`src/rtl/uart_rx_param.sv`:
```
// Parametrised UART receiver: 3-sample majority per bit, start-glitch rejection, parity/framing flags.
// Word appears one cycle after the last stop decision; a full holding register drops the new frame and pulses overrun.
module uart_rx_param #(
   parameter int CLKS_PER_BIT = 16,
   parameter int DATA_BITS    = 8,
   parameter int PARITY_EN    = 0,
   parameter int PARITY_ODD   = 0,
   parameter int STOP_BITS    = 1
) (
   input  logic                 clk,
   input  logic                 rst,
   input  logic                 data_in,
   output logic [DATA_BITS-1:0] data_out,
   output logic                 data_valid,
   input  logic                 data_ready,
   output logic                 parity_err,
   output logic                 frame_err,
   output logic                 overrun,
   output logic                 busy
);
   localparam int CW = $clog2(CLKS_PER_BIT);
   localparam int M  = CLKS_PER_BIT / 2;
   localparam logic [CW-1:0] CNT_LAST = CW'(CLKS_PER_BIT - 1);
   localparam logic [CW-1:0] CNT_S0   = CW'(M - 1);
   localparam logic [CW-1:0] CNT_S1   = CW'(M);
   localparam logic [CW-1:0] CNT_MID  = CW'(M + 1);
   localparam logic [3:0]    IDX_DLAST = 4'(DATA_BITS - 1);
   localparam logic [3:0]    IDX_SLAST = 4'(STOP_BITS - 1);

   typedef enum logic [2:0] {IDLE, START, DATA, PARITY, STOP} state_t;

   state_t               state, state_d;
   logic [1:0]           sync;
   logic                 rx_s;
   logic [CW-1:0]        cnt, cnt_d;
   logic [3:0]           idx, idx_d;
   logic [1:0]           samp;
   logic                 maj;
   logic [DATA_BITS-1:0] shreg;
   logic                 perr, ferr, done_q;
   logic                 shift_en, par_chk, stop_chk, frame_done, frame_start;

   assign rx_s = sync[1];
   assign maj  = (samp[0] & samp[1]) | (rx_s & (samp[0] | samp[1]));
   assign busy = (state != IDLE);

   always_ff @(posedge clk or posedge rst) begin
      if (rst) state <= IDLE;
      else     state <= state_d;
   end

   always_comb begin
      state_d     = state;
      cnt_d       = (cnt == CNT_LAST) ? '0 : cnt + 1'b1;
      idx_d       = idx;
      shift_en    = 1'b0;
      par_chk     = 1'b0;
      stop_chk    = 1'b0;
      frame_done  = 1'b0;
      frame_start = 1'b0;
      case (state)
         IDLE: begin
            cnt_d = '0;
            if (!rx_s) begin
               state_d     = START;
               frame_start = 1'b1;
            end
         end
         START: begin
            // A start bit that votes high at mid-bit was line noise
            if (cnt == CNT_MID && maj) begin
               state_d = IDLE;
               cnt_d   = '0;
            end else if (cnt == CNT_LAST) begin
               state_d = DATA;
               idx_d   = '0;
            end
         end
         DATA: begin
            shift_en = (cnt == CNT_MID);
            if (cnt == CNT_LAST) begin
               if (idx == IDX_DLAST) begin
                  state_d = (PARITY_EN != 0) ? PARITY : STOP;
                  idx_d   = '0;
               end else begin
                  idx_d = idx + 1'b1;
               end
            end
         end
         PARITY: begin
            par_chk = (cnt == CNT_MID);
            if (cnt == CNT_LAST) state_d = STOP;
         end
         STOP: begin
            stop_chk = (cnt == CNT_MID);
            // Leave at mid of the last stop bit so a back-to-back start edge is not missed
            if (stop_chk && idx == IDX_SLAST) begin
               state_d    = IDLE;
               cnt_d      = '0;
               frame_done = 1'b1;
            end else if (cnt == CNT_LAST) begin
               idx_d = idx + 1'b1;
            end
         end
         default: state_d = IDLE;
      endcase
   end

   always_ff @(posedge clk or posedge rst) begin
      if (rst) begin
         sync   <= 2'b11;
         cnt    <= '0;
         idx    <= '0;
         samp   <= 2'b11;
         shreg  <= '0;
         perr   <= 1'b0;
         ferr   <= 1'b0;
         done_q <= 1'b0;
      end else begin
         sync   <= {sync[0], data_in};
         cnt    <= cnt_d;
         idx    <= idx_d;
         done_q <= frame_done;
         if (cnt == CNT_S0) samp[0] <= rx_s;
         if (cnt == CNT_S1) samp[1] <= rx_s;
         if (frame_start) begin
            perr <= 1'b0;
            ferr <= 1'b0;
         end
         if (shift_en) shreg <= {maj, shreg[DATA_BITS-1:1]};
         if (par_chk) perr <= maj ^ (^shreg) ^ PARITY_ODD[0];
         if (stop_chk && !maj) ferr <= 1'b1;
      end
   end

   always_ff @(posedge clk or posedge rst) begin
      if (rst) begin
         data_out   <= '0;
         data_valid <= 1'b0;
         parity_err <= 1'b0;
         frame_err  <= 1'b0;
         overrun    <= 1'b0;
      end else begin
         overrun <= 1'b0;
         if (done_q) begin
            if (!data_valid || data_ready) begin
               data_out   <= shreg;
               parity_err <= perr;
               frame_err  <= ferr;
               data_valid <= 1'b1;
            end else begin
               overrun <= 1'b1;
            end
         end else if (data_ready) begin
            data_valid <= 1'b0;
         end
      end
   end
endmodule
```
`config.mk`:
```
export PLATFORM = ihp-sg13g2
export DESIGN_NAME = uart_rx_param
export DESIGN_NICKNAME = d
export VERILOG_FILES = /design/src/rtl/uart_rx_param.sv
export SDC_FILE = /design/constraint.sdc
export NUM_CORES = 1
export LEC_CHECK = 0
export BUFFER_PORTS_ARGS = -buffer_cell sg13g2_buf_4
export CAP_MARGIN = 20
export CORE_ASPECT_RATIO = 0.9
export CORE_UTILIZATION = 58
export DETAILED_ROUTE_END_ITERATION = 16
export MAX_ROUTING_LAYER = Metal4
export PLACE_DENSITY = 0.81
export SYNTH_ARGS = -nofsm -noshare
export SYNTH_HDL_FRONTEND = slang
export SYNTH_SLANG_ARGS = --single-unit
export TNS_END_PERCENT = 10
```
`constraint.sdc`:
```
create_clock -name clk -period 1.3 [get_ports clk]
set_input_delay 0 -clock clk [delete_from_list [all_inputs] [get_ports clk]]
set_output_delay 0 -clock clk [all_outputs]
set_load 0.05 [all_outputs]
```
==> flow_results.xml, run 1 <==
<?xml version="1.0" encoding="UTF-8"?>
<metrics>
  <group name="die">
    <metric name="n_tap_cell" unit="">0</metric>
    <metric name="start_util" unit="%">60.8</metric>
    <metric name="die_height" unit="um">106</metric>
    <metric name="dieArea" unit="mm^2">0.0120</metric>
    <metric name="io-pin-count" unit="">17</metric>
    <metric name="floorplan.core_area" unit="mm^2">0.00532</metric>
    <metric name="die_w" unit="um">114</metric>
    <metric name="rows" unit="">18</metric>
  </group>
  <group name="finish">
    <metric name="layout_commonest_cell" unit="">dfrbpq_1</metric>
    <metric name="n_antenna_cell" unit="">0</metric>
    <metric name="layout.core_utilization" unit="%">69.5</metric>
    <metric name="syn_to_final_growth" unit="%">14.3</metric>
    <metric name="finalNonFillerCells" unit="">206</metric>
    <metric name="mostFrequentLayoutCells" unit="">dfrbpq_1, buf_4, mux2_1, nor2_1</metric>
    <metric name="design.final.nets" unit="">210</metric>
    <metric name="post_route_cells_drive_above_1_share" unit="%">15.0</metric>
  </group>
  <group name="power">
    <metric name="p_leak" unit="nW">122</metric>
    <metric name="vdd_drop_max" unit="mV">5.54</metric>
    <metric name="power_per_cell_area" unit="mW/mm^2">770</metric>
  </group>
  <group name="grt">
    <metric name="grt_first_pass_wirelength" unit="um">8090</metric>
    <metric name="initial_antenna_violation_count" unit="">0</metric>
    <metric name="largest_net_degree_at_the_start_of_global_routing" unit="">9</metric>
    <metric name="grt_remaining_overflow" unit="">0</metric>
    <metric name="grt_pass1_vias" unit="">1338</metric>
    <metric name="track_usage" unit="%">8.76</metric>
  </group>
  <group name="cts">
    <metric name="post_cts.repair.setup_buffers" unit="">0</metric>
    <metric name="ctsLongestPathBuffers" unit="">2</metric>
    <metric name="clk_transition_reported_paths" unit="ps">40</metric>
    <metric name="cts_tree" unit="">done</metric>
    <metric name="htree_levels" unit="">3</metric>
    <metric name="cts_inserted_buffers" unit="">9</metric>
    <metric name="clock_sinks" unit="">38</metric>
    <metric name="worstSkewPairLatency" unit="ps">230</metric>
    <metric name="clk_root_buffer_cell" unit="">buf_4</metric>
  </group>
  <group name="timing">
    <metric name="timing.setup.tns" unit="ps">0</metric>
    <metric name="clock_skew" unit="ps">5.87</metric>
    <metric name="tightest_slew" unit="ps">300</metric>
    <metric name="final_hold_viol_count" unit="">0</metric>
    <metric name="slew_viol_final" unit="">0</metric>
    <metric name="layout_min_cycle_time" unit="ps">1150</metric>
    <metric name="finalSetupViolations" unit="">0</metric>
    <metric name="drv_fanout" unit="">0</metric>
    <metric name="period_utilisation_layout" unit="%">88.4</metric>
    <metric name="maxClockFrequency" unit="GHz">0.870</metric>
    <metric name="rsz0062_at_grt" unit="">no</metric>
    <metric name="max-slew-margin-rel" unit="%">88.0</metric>
  </group>
  <group name="logic_synthesis">
    <metric name="synth_top_area_share" unit="%">57.5</metric>
    <metric name="syn_inst" unit="">169</metric>
    <metric name="synth_cell_types" unit="">26</metric>
    <metric name="yosys_register_bits" unit="">38</metric>
    <metric name="synth_fp_nets" unit="">173</metric>
    <metric name="ys_warn_count" unit="">1</metric>
    <metric name="synth_sequential_area_ratio" unit="%">57.5</metric>
    <metric name="synth.avg_cell_area" unit="um^2">19.2</metric>
    <metric name="post-synth-top-area-cell" unit="">dfrbpq_1</metric>
    <metric name="synth_top_area_cells" unit="">dfrbpq_1, mux2_1, xnor2_1, nor2_1, a21oi_1</metric>
    <metric name="netlist_area" unit="mm^2">0.00324</metric>
  </group>
  <group name="critical_path">
    <metric name="timing.reg2reg.worst_path_depth" unit="">5</metric>
    <metric name="timing.critical_path.arrival" unit="ps">1260</metric>
    <metric name="crit-reg2reg-capture" unit="">shreg[5]</metric>
    <metric name="worst-r2r-setup-slack" unit="ps">150</metric>
    <metric name="critPathMaxFanout" unit="">8</metric>
    <metric name="worstSetupStartpointType" unit="">flop</metric>
    <metric name="setup.worst_path.class" unit="">flop to flop</metric>
    <metric name="cp_cell_sequence" unit="">nor2b_2, nand2_2, nor3_2, buf_1, mux2_1</metric>
    <metric name="worst-endpoint-required" unit="ps">1410</metric>
    <metric name="path_delay_family" unit="">simple AND/OR/NAND/NOR gates</metric>
    <metric name="endpoint_kind" unit="">flop</metric>
    <metric name="worst_r2r_startpoint" unit="">cnt[0]</metric>
    <metric name="critPathSlowestCell" unit="">dfrbpq_1</metric>
    <metric name="critical-path-max-stage-delay" unit="ps">250</metric>
    <metric name="worst_path_buffer_plus_inverter_count" unit="">1</metric>
  </group>
  <group name="detailed_routing">
    <metric name="dr_total_vias" unit="">1319</metric>
    <metric name="initialDrtViolationCount" unit="">95</metric>
    <metric name="post_drt_wl_per_cell" unit="um">23.2</metric>
    <metric name="antenna_left" unit="">0</metric>
    <metric name="totalWireLength" unit="um">4790</metric>
    <metric name="metal3WireLength" unit="um">2060</metric>
    <metric name="route.metal4.wl" unit="um">177</metric>
    <metric name="detailedRoute.firstPassIterationCount" unit="">4</metric>
    <metric name="routedLengthmetal2" unit="um">2550</metric>
    <metric name="remaining_design_rule_violation_count" unit="">0</metric>
    <metric name="routed_via_density" unit="">6.40</metric>
  </group>
  <group name="place">
    <metric name="dp_hpwl" unit="um">3580</metric>
    <metric name="finalWeightedCongestion" unit="">0.550</metric>
    <metric name="placement.io_buffers" unit="">16</metric>
    <metric name="place.detailed.instances" unit="">193</metric>
  </group>
  <group name="hold_path">
    <metric name="worstHoldPathType" unit="">primary input to async pin</metric>
  </group>
  <group name="status">
    <metric name="result_of_the_run" unit="">finished clean</metric>
  </group>
  <group name="run">
    <metric name="max-cap-violations" unit="">0</metric>
  </group>
</metrics>
cell type report:
type,instances,area [um^2]
clock buffer,9,131
clock inverter,2,10.9
fill,251,1620
inverter,11,59.9
multi-input combinational,115,1280
sequential,38,1860
timing repair buffer,31,359
where the power goes:
part	internal (mW)	switching (mW)
registers	1.76	0.0971
clock network	0.258	0.252
logic	0.215	0.268
total	2.23	0.617
routing by layer:
metal | vias up | track usage [%] | share of wire, %
Metal1 | 685 | - | -
Metal2 | 596 | 16.3 | 53
Metal3 | 38 | 9.40 | 43
Metal4 | 0 | 0.362 | 3.7
Metal5 | - | - | 0
registers in the layout, indices dropped and copies added, names as in the netlist:
signal,flops
sync,2
ferr,1
cnt,4
samp,2
done_q,1
overrun,1
data_valid,1
shreg,8
idx,4
state,3
parity_err,1
frame_err,1
data_out,8
perr,1
worst register-to-register path: stages (launching register included):
cell and delay, ps:
dfrbpq_1 250, nor2b_2 180, nand2_2 80, nor3_2 100
buf_1 210, mux2_1 210
what timing repair did:
item	4_1_cts	5_1_grt
hold buffers	2	0
resized for setup	0	0
endpoints found under the hold margin	2	0
endpoints found under the setup margin	0	0
kinds of logic after synthesis:
family	after synthesis	synth area share, %
compound gates	26	7.79
xor+xnor	11	4.93
simple gates	60	16.6
buf+inv	16	3.03
mux	18	10.1
flops	38	57.5
cells in the mapped netlist (all sizes together):
library cell and instances:
nor2 14, nor3 6, nand3b 1, a221oi 2, nand3 5, xnor2 10
and2 3, a21o 1, nor4 3, a21oi 11, inv 11, o21ai 11
a22oi 1, nand2 14, buf 5, xor2 1, nand2b 7, or3 1
nor2b 2, nand4 4, mux2 18, dfrbpq 38
worst max path at each step:
stage / from / slack (ps) / cells past startpoint / to
6_report: cnt[0] / 150 / 5 / shreg[5]
5_1_grt: cnt[0] / 60 / 5 / shreg[5]
4_1_cts: cnt[0] / 150 / 5 / shreg[5]
3_5_place_dp: cnt[0] / 150 / 5 / shreg[5]
3_3_place_gp: cnt[0] / 210 / 5 / shreg[3]
2_1_floorplan: cnt[0] / 260 / 4 / shreg[6]
stage by stage:
| stage | worst slack (ps) | total power [mW] | instance area, um^2 | hold slack (ps) |
|---|---|---|---|---|
| after floorplan | 256 | 2.23 | 3240 | 50.8 |
| after global placement | 213 | 2.32 | 3530 | 122 |
| after detailed placement | 155 | 2.35 | 3530 | 122 |
| after CTS | 147 | 2.87 | 3700 | 199 |
| after global routing | 60.6 | 2.98 | 3700 | 195 |
| final | 150 | 2.85 | 3700 | 196 |
(Power assumes the default switching activity.)
==> run 2, diff against run 1 <==
ABC_AREA = 1   (was default)
==> run 2 against run 1 <==
Compared with the run above: utilization up 0.25 points; global-route usage increased by 0.29 points; non-clock buffer count shrank 2; synthesized cell count grew 19%; wire length grew 6.6%; worst hold slack lost 180 ps; sequential power down 8%.
==> flow_results.xml, run 2 <==
<?xml version="1.0" encoding="UTF-8"?>
<metrics>
  <group name="logic_synthesis">
    <metric name="syn_inst" unit="">201</metric>
    <metric name="ys_warn_count" unit="">1</metric>
    <metric name="synth_top_area_share" unit="%">56.8</metric>
    <metric name="synth_sequential_area_ratio" unit="%">56.8</metric>
    <metric name="yosys_register_bits" unit="">38</metric>
    <metric name="synth_cell_types" unit="">24</metric>
    <metric name="synth_flop_cell" unit="">dfrbpq_1</metric>
    <metric name="post-synth-top-count-cell" unit="">nand2_1</metric>
    <metric name="synth.avg_cell_area" unit="um^2">16.3</metric>
    <metric name="netlist_area" unit="mm^2">0.00328</metric>
    <metric name="synthTopCellsByCount" unit="">nand2_1, dfrbpq_1, inv_1</metric>
    <metric name="synth_fp_nets" unit="">205</metric>
    <metric name="synth_top_area_cells" unit="">dfrbpq_1, nand2_1, o21ai_1, inv_1, nand3_1</metric>
    <metric name="post-synth-top-area-cell" unit="">dfrbpq_1</metric>
  </group>
  <group name="cts">
    <metric name="postCtsResizedCells" unit="">0</metric>
    <metric name="ctsLongestPathBuffers" unit="">2</metric>
    <metric name="post_cts.repair.setup_buffers" unit="">0</metric>
    <metric name="worstSkewPairLatency" unit="ps">230</metric>
    <metric name="htree_levels" unit="">3</metric>
    <metric name="cts_tree" unit="">done</metric>
    <metric name="ctsHoldBuffers" unit="">1</metric>
    <metric name="clk_root_buffer_cell" unit="">buf_4</metric>
    <metric name="cts_inserted_buffers" unit="">9</metric>
    <metric name="clock_sinks" unit="">38</metric>
    <metric name="clk_transition_reported_paths" unit="ps">40</metric>
  </group>
  <group name="timing">
    <metric name="layout_min_cycle_time" unit="ps">1050</metric>
    <metric name="timing.setup.tns" unit="ps">0</metric>
    <metric name="rsz0062_at_grt" unit="">no</metric>
    <metric name="maxClockFrequency" unit="GHz">0.957</metric>
    <metric name="finalSetupViolations" unit="">0</metric>
    <metric name="period_utilisation_layout" unit="%">80.4</metric>
    <metric name="max-slew-margin-rel" unit="%">90.5</metric>
    <metric name="tightest_slew" unit="ps">239</metric>
    <metric name="drv_fanout" unit="">0</metric>
    <metric name="slew_viol_final" unit="">0</metric>
    <metric name="clock_skew" unit="ps">5.26</metric>
    <metric name="final_hold_viol_count" unit="">0</metric>
  </group>
  <group name="die">
    <metric name="rows" unit="">18</metric>
    <metric name="io-pin-count" unit="">17</metric>
    <metric name="floorplan.core_area" unit="mm^2">0.00536</metric>
    <metric name="die_w" unit="um">114</metric>
    <metric name="die_height" unit="um">106</metric>
    <metric name="start_util" unit="%">61.2</metric>
    <metric name="dieArea" unit="mm^2">0.0121</metric>
    <metric name="n_tap_cell" unit="">0</metric>
  </group>
  <group name="grt">
    <metric name="initial_antenna_violation_count" unit="">0</metric>
    <metric name="track_usage" unit="%">9.06</metric>
    <metric name="grt_pass1_vias" unit="">1480</metric>
    <metric name="grt_remaining_overflow" unit="">0</metric>
    <metric name="grt_first_pass_wirelength" unit="um">8520</metric>
    <metric name="largest_net_degree_at_the_start_of_global_routing" unit="">9</metric>
  </group>
  <group name="critical_path">
    <metric name="critical-path-max-stage-delay" unit="ps">220</metric>
    <metric name="worst-endpoint-required" unit="ps">1410</metric>
    <metric name="setup.worst_path.class" unit="">flop to flop</metric>
    <metric name="timing.critical_path.arrival" unit="ps">1150</metric>
    <metric name="worst_path_buffer_plus_inverter_count" unit="">2</metric>
    <metric name="critPathMaxFanout" unit="">6</metric>
    <metric name="path_delay_family" unit="">simple AND/OR/NAND/NOR gates</metric>
    <metric name="worst-r2r-setup-slack" unit="ps">250</metric>
    <metric name="cp_cell_sequence" unit="">inv_1, nor3_2, inv_1, nand2_1, nand2_2, nand2_2, nand3_1, nand2_1</metric>
    <metric name="worstSetupStartpointType" unit="">flop</metric>
    <metric name="critPathSlowestCell" unit="">dfrbpq_1</metric>
    <metric name="endpoint_kind" unit="">flop</metric>
  </group>
  <group name="detailed_routing">
    <metric name="routed_via_density" unit="">5.92</metric>
    <metric name="detailedRoute.firstPassIterationCount" unit="">4</metric>
    <metric name="initialDrtViolationCount" unit="">40</metric>
    <metric name="antenna_left" unit="">0</metric>
    <metric name="remaining_design_rule_violation_count" unit="">0</metric>
    <metric name="post_drt_wl_per_cell" unit="um">21.4</metric>
    <metric name="routedLengthmetal2" unit="um">2750</metric>
    <metric name="dr_total_vias" unit="">1416</metric>
    <metric name="totalWireLength" unit="um">5110</metric>
    <metric name="metal3WireLength" unit="um">2170</metric>
    <metric name="route.metal4.wl" unit="um">183</metric>
  </group>
  <group name="finish">
    <metric name="design.final.nets" unit="">243</metric>
    <metric name="layout.core_utilization" unit="%">69.7</metric>
    <metric name="n_antenna_cell" unit="">0</metric>
    <metric name="mostFrequentLayoutCells" unit="">nand2_1, dfrbpq_1, inv_1, buf_4, o21ai_1</metric>
    <metric name="final_design_area_no_fill" unit="mm^2">0.00374</metric>
    <metric name="largest_registers" unit="">data_out x8, shreg x8</metric>
    <metric name="post_route_cells_drive_above_1_share" unit="%">19.2</metric>
    <metric name="layout_commonest_cell" unit="">nand2_1</metric>
    <metric name="syn_to_final_growth" unit="%">13.9</metric>
  </group>
  <group name="place">
    <metric name="finalWeightedCongestion" unit="">0.567</metric>
    <metric name="dp_hpwl" unit="um">3960</metric>
    <metric name="place_area" unit="mm^2">0.00358</metric>
    <metric name="placement.io_buffers" unit="">16</metric>
  </group>
  <group name="power">
    <metric name="share_comb_of_total_power" unit="%">10.7</metric>
    <metric name="p_leak" unit="nW">124</metric>
    <metric name="p_int" unit="mW">2.02</metric>
    <metric name="switching_share" unit="%">19.1</metric>
    <metric name="p_seq_share" unit="%">68.6</metric>
    <metric name="vdd_drop_max" unit="mV">9.35</metric>
    <metric name="switchingPower" unit="mW">0.476</metric>
    <metric name="share_clk_of_total_power" unit="%">20.6</metric>
    <metric name="power" unit="mW">2.50</metric>
    <metric name="power_per_cell_area" unit="mW/mm^2">669</metric>
  </group>
  <group name="status">
    <metric name="result_of_the_run" unit="">finished clean</metric>
  </group>
  <group name="hold_path">
    <metric name="worstHoldPathType" unit="">primary input to flop</metric>
  </group>
  <group name="run">
    <metric name="max-cap-violations" unit="">0</metric>
  </group>
</metrics>
[run 2: cell types whose count changed in the layout (fill, tap and decap cells not counted), moves of 4 or more]
cell	change
nand2_2	+4
inv_1	+14
a21oi_1	-9
nor2_1	-4
mux2_1	-16
nand2_1	+32
nor2_2	+4
o21ai_1	+12
xnor2_1	-5
inv_2	+4
[run 2: worst paths after layout]
| kind | startpoint | endpoint | cells after the start |
|---|---|---|---|
| setup / recovery | state[2] | idx[2] | 8 |
| hold / removal | data_ready | overrun | 3 |
| setup reg to reg | state[2] | idx[2] | 8 |
| hold reg to reg | sync[0] | sync[1] | 0 |
| max in group asynchronous | rst | overrun | 4 |
| min in group asynchronous | rst | data_out[5] | 2 |
[run 2: metrics by stage]
step           instances  setup WS [ps]  hold WS [ps]
5_1_grt              239            141          8.26
3_3_place_gp         227            330           138
3_5_place_dp         227            278           139
2_1_floorplan        201            340          50.8
6_report             239            255          19.3
4_1_cts              239            255          6.79
[run 2: metal layers]
layer	GRT usage, %	share of wire [%]	up-vias
Metal2	16.6	54	638
Metal4	0.159	3.6	0
Metal1	-	-	745
Metal3	10.1	43	33
Metal5	-	0	-
[run 2: worst reg2reg max path, delay by kind of cell, from the launching register on]
family | cells | stage delay (ps)
and+or+nand+nor | 6 | 530
DFF | 1 | 220
buffers and inverters | 2 | 180
[run 2: cell type report]
cell class / count / area (um^2)
Clock buffer: 9 / 131
Clock inverter: 2 / 10.9
Fill cell: 250 / 1620
Inverter: 30 / 176
Multi-Input combinational cell: 131 / 1220
Sequential cell: 38 / 1860
Timing Repair Buffer: 29 / 337
[run 2: logic make-up after synthesis]
group / count (synthesis) / synth area share, %
AOI/OAI and AO/OA: 27 / 7.80
xor gates and xnor gates: 8 / 3.54
buffers and inverters: 32 / 6.03
DFF: 38 / 56.8
muxes: 2 / 1.11
and+or+nand+nor: 94 / 24.7
[run 2: power groups by stage]
stage / registers (mW) / logic (mW) / clock network, mW
2_1_floorplan: 1.72 / 0.196 / 0
3_3_place_gp: 1.73 / 0.255 / 0
3_5_place_dp: 1.73 / 0.267 / 0
4_1_cts: 1.72 / 0.269 / 0.529
5_1_grt: 1.72 / 0.301 / 0.573
6_report: 1.72 / 0.269 / 0.516
==> run 3, diff against run 2 <==
CORE_UTILIZATION = 52   (was 58)
PLACE_DENSITY = 0.76   (was 0.81)
clock period = 0.9 ns   (was 1.3 ns; I/O delays follow)
==> run 3 against run 2 <==
Compared with the run above: the flow now finishes with violations (negative setup slack); sequential share of layout area decreased by 4.2 points; critical endpoint is now state[0]; register-to-register slack got worse by 320 ps; wire length increased by 2.4%; final area increased by 9.7%; largest power group unchanged; sequential cell count unchanged.
==> flow_results.xml, run 3 (same netlist as run 2, synthesis figures left out) <==
<?xml version="1.0" encoding="UTF-8"?>
<metrics>
  <group name="die">
    <metric name="floorplan.core_area" unit="mm^2">0.00596</metric>
    <metric name="io-pin-count" unit="">17</metric>
    <metric name="dieArea" unit="mm^2">0.0131</metric>
    <metric name="die_w" unit="um">119</metric>
    <metric name="die_height" unit="um">110</metric>
    <metric name="start_util" unit="%">55.0</metric>
    <metric name="n_tap_cell" unit="">0</metric>
    <metric name="rows" unit="">19</metric>
  </group>
  <group name="critical_path">
    <metric name="setup.worst_path.class" unit="">flop to flop</metric>
    <metric name="worstSetupStartpointType" unit="">flop</metric>
    <metric name="endpoint_kind" unit="">flop</metric>
    <metric name="timing.reg2reg.worst_path_depth" unit="">8</metric>
    <metric name="worst_r2r_startpoint" unit="">cnt[2]</metric>
    <metric name="crit-reg2reg-capture" unit="">state[0]</metric>
    <metric name="critPathMaxFanout" unit="">4</metric>
    <metric name="worst-endpoint-required" unit="ps">1000</metric>
    <metric name="timing.critical_path.arrival" unit="ps">1070</metric>
    <metric name="worst-r2r-setup-slack" unit="ps">-70</metric>
  </group>
  <group name="finish">
    <metric name="multi_input_area" unit="mm^2">0.00126</metric>
    <metric name="syn_to_final_growth" unit="%">25.0</metric>
    <metric name="n_antenna_cell" unit="">0</metric>
    <metric name="largest_registers" unit="">data_out x8, shreg x8</metric>
    <metric name="final_design_area_no_fill" unit="mm^2">0.00410</metric>
    <metric name="post_route_cells_drive_above_1_share" unit="%">22.5</metric>
    <metric name="design.final.nets" unit="">279</metric>
    <metric name="layout.core_utilization" unit="%">68.7</metric>
    <metric name="layout.filler_cells" unit="">294</metric>
    <metric name="mostFrequentLayoutCells" unit="">buf_1, nand2_1, dfrbpq_1, buf_4, inv_1</metric>
    <metric name="layout_commonest_cell" unit="">buf_1</metric>
    <metric name="area.sequential" unit="mm^2">0.00187</metric>
  </group>
  <group name="detailed_routing">
    <metric name="dr_total_vias" unit="">1495</metric>
    <metric name="post_drt_wl_per_cell" unit="um">18.7</metric>
    <metric name="route.metal4.wl" unit="um">148</metric>
    <metric name="metal3WireLength" unit="um">2260</metric>
    <metric name="routed_via_density" unit="">5.34</metric>
    <metric name="routedLengthmetal2" unit="um">2810</metric>
    <metric name="remaining_design_rule_violation_count" unit="">0</metric>
    <metric name="detailedRoute.firstPassIterationCount" unit="">4</metric>
    <metric name="totalWireLength" unit="um">5230</metric>
    <metric name="antenna_left" unit="">0</metric>
    <metric name="initialDrtViolationCount" unit="">90</metric>
  </group>
  <group name="timing">
    <metric name="drv_fanout" unit="">0</metric>
    <metric name="rsz0062_at_grt" unit="">yes</metric>
    <metric name="slew_viol_final" unit="">0</metric>
    <metric name="final_hold_viol_count" unit="">0</metric>
    <metric name="clock_skew" unit="ps">7.67</metric>
    <metric name="layout_min_cycle_time" unit="ps">966</metric>
    <metric name="period_utilisation_layout" unit="%">107</metric>
    <metric name="finalSetupViolations" unit="">18</metric>
    <metric name="maxClockFrequency" unit="GHz">1.03</metric>
    <metric name="tightest_slew" unit="ps">216</metric>
    <metric name="timing.setup.tns" unit="ps">-672</metric>
    <metric name="worst_setup_margin" unit="ps">-66.5</metric>
    <metric name="max-slew-margin-rel" unit="%">91.4</metric>
  </group>
  <group name="hold_path">
    <metric name="min_from" unit="">data_ready</metric>
    <metric name="min_to" unit="">overrun</metric>
    <metric name="hold-path-cell-count" unit="">3</metric>
    <metric name="worstHoldPathType" unit="">primary input to flop</metric>
  </group>
  <group name="place">
    <metric name="finalWeightedCongestion" unit="">0.559</metric>
    <metric name="dp_slack" unit="ps">-72.9</metric>
    <metric name="placement.io_buffers" unit="">16</metric>
    <metric name="dp_hpwl" unit="um">3960</metric>
    <metric name="place_area" unit="mm^2">0.00384</metric>
  </group>
  <group name="grt">
    <metric name="grt_remaining_overflow" unit="">0</metric>
    <metric name="grt_first_pass_wirelength" unit="um">8480</metric>
    <metric name="track_usage" unit="%">8.14</metric>
    <metric name="grt_pass1_vias" unit="">1532</metric>
    <metric name="largest_net_degree_at_the_start_of_global_routing" unit="">9</metric>
    <metric name="initial_antenna_violation_count" unit="">0</metric>
  </group>
  <group name="status">
    <metric name="failing_checks" unit="">negative setup slack</metric>
    <metric name="result_of_the_run" unit="">finished, violations left</metric>
  </group>
  <group name="cts">
    <metric name="htree_levels" unit="">3</metric>
    <metric name="clk_root_buffer_cell" unit="">buf_4</metric>
    <metric name="cts_tree" unit="">done</metric>
    <metric name="clk_transition_reported_paths" unit="ps">40</metric>
    <metric name="ctsLongestPathBuffers" unit="">2</metric>
    <metric name="cts_inserted_buffers" unit="">9</metric>
    <metric name="clock_sinks" unit="">38</metric>
    <metric name="worstSkewPairLatency" unit="ps">220</metric>
  </group>
  <group name="run">
    <metric name="max-cap-violations" unit="">0</metric>
  </group>
  <group name="power">
    <metric name="vdd_drop_max" unit="mV">13.6</metric>
    <metric name="power_per_cell_area" unit="mW/mm^2">927</metric>
    <metric name="p_leak" unit="nW">140</metric>
    <metric name="power" unit="mW">3.80</metric>
  </group>
</metrics>
[run 3: changes by cell type in the layout (fill, tap and decap cells not counted), sizes merged]
cell,before,now
buf,37,78
[run 3: layout make-up]
cell class,count,area share (%)
flip-flops and latches,38,45.6
repair buffers,65,15.1
inverters,30,4.34
multi-input cells,131,30.6
clock inverters,2,0.266
clock buffers,14,4.07
[run 3: how the worst max path moves through the flow]
stage	to	slack [ps]	startpoint
6_report	state[0]	-70	cnt[2]
5_1_grt	perr	-130	cnt[0]
4_1_cts	state[0]	-60	cnt[2]
3_5_place_dp	state[0]	-70	cnt[2]
3_3_place_gp	cnt[3]	-50	cnt[2]
2_1_floorplan	state[1]	-10	state[0]
[run 3: layer usage]
| metal | global-route usage, % | part of all wire, % | up-vias |
|---|---|---|---|
| Metal1 | - | - | 825 |
| Metal2 | 14.7 | 54 | 643 |
| Metal3 | 9.31 | 43 | 27 |
| Metal4 | 0 | 2.8 | 0 |
| Metal5 | - | 0 | - |
[run 3: worst max-delay path, stage by stage, from the launching register on]
cell,delay [ps]
dfrbpq_2,200
inv_4,30
nand3_1,80
nor2_2,140
a21oi_2,120
nor3_2,120
nand2_2,80
nand2_1,40
nand2_1,50
[run 3: metrics by stage]
| stage | hold slack [ps] | std cells |
|---|---|---|
| 5_1_grt | 5.00 | 280 |
| 4_1_cts | 7.11 | 279 |
| 2_1_floorplan | 50.8 | 201 |
| 3_5_place_dp | 123 | 260 |
| 3_3_place_gp | 121 | 260 |
| 6_report | 15.1 | 280 |
[run 3: power breakdown]
| part | internal, mW | switching [mW] | total [mW] |
|---|---|---|---|
| Combinational | 0.214 | 0.307 | 0.521 |
| Sequential | 2.42 | 0.0459 | 2.46 |
| Clock | 0.435 | 0.379 | 0.814 |
| Total | 3.07 | 0.732 | 3.80 |
[run 3: repair_timing]
item                                   4_1_cts  5_1_grt
endpoints found under the hold margin        1        0
setup endpoints to repair                   12       25
setup buffers                                2        1
resized for setup                            4        8
pin swaps                                    2        4
hold buffers                                 1        0
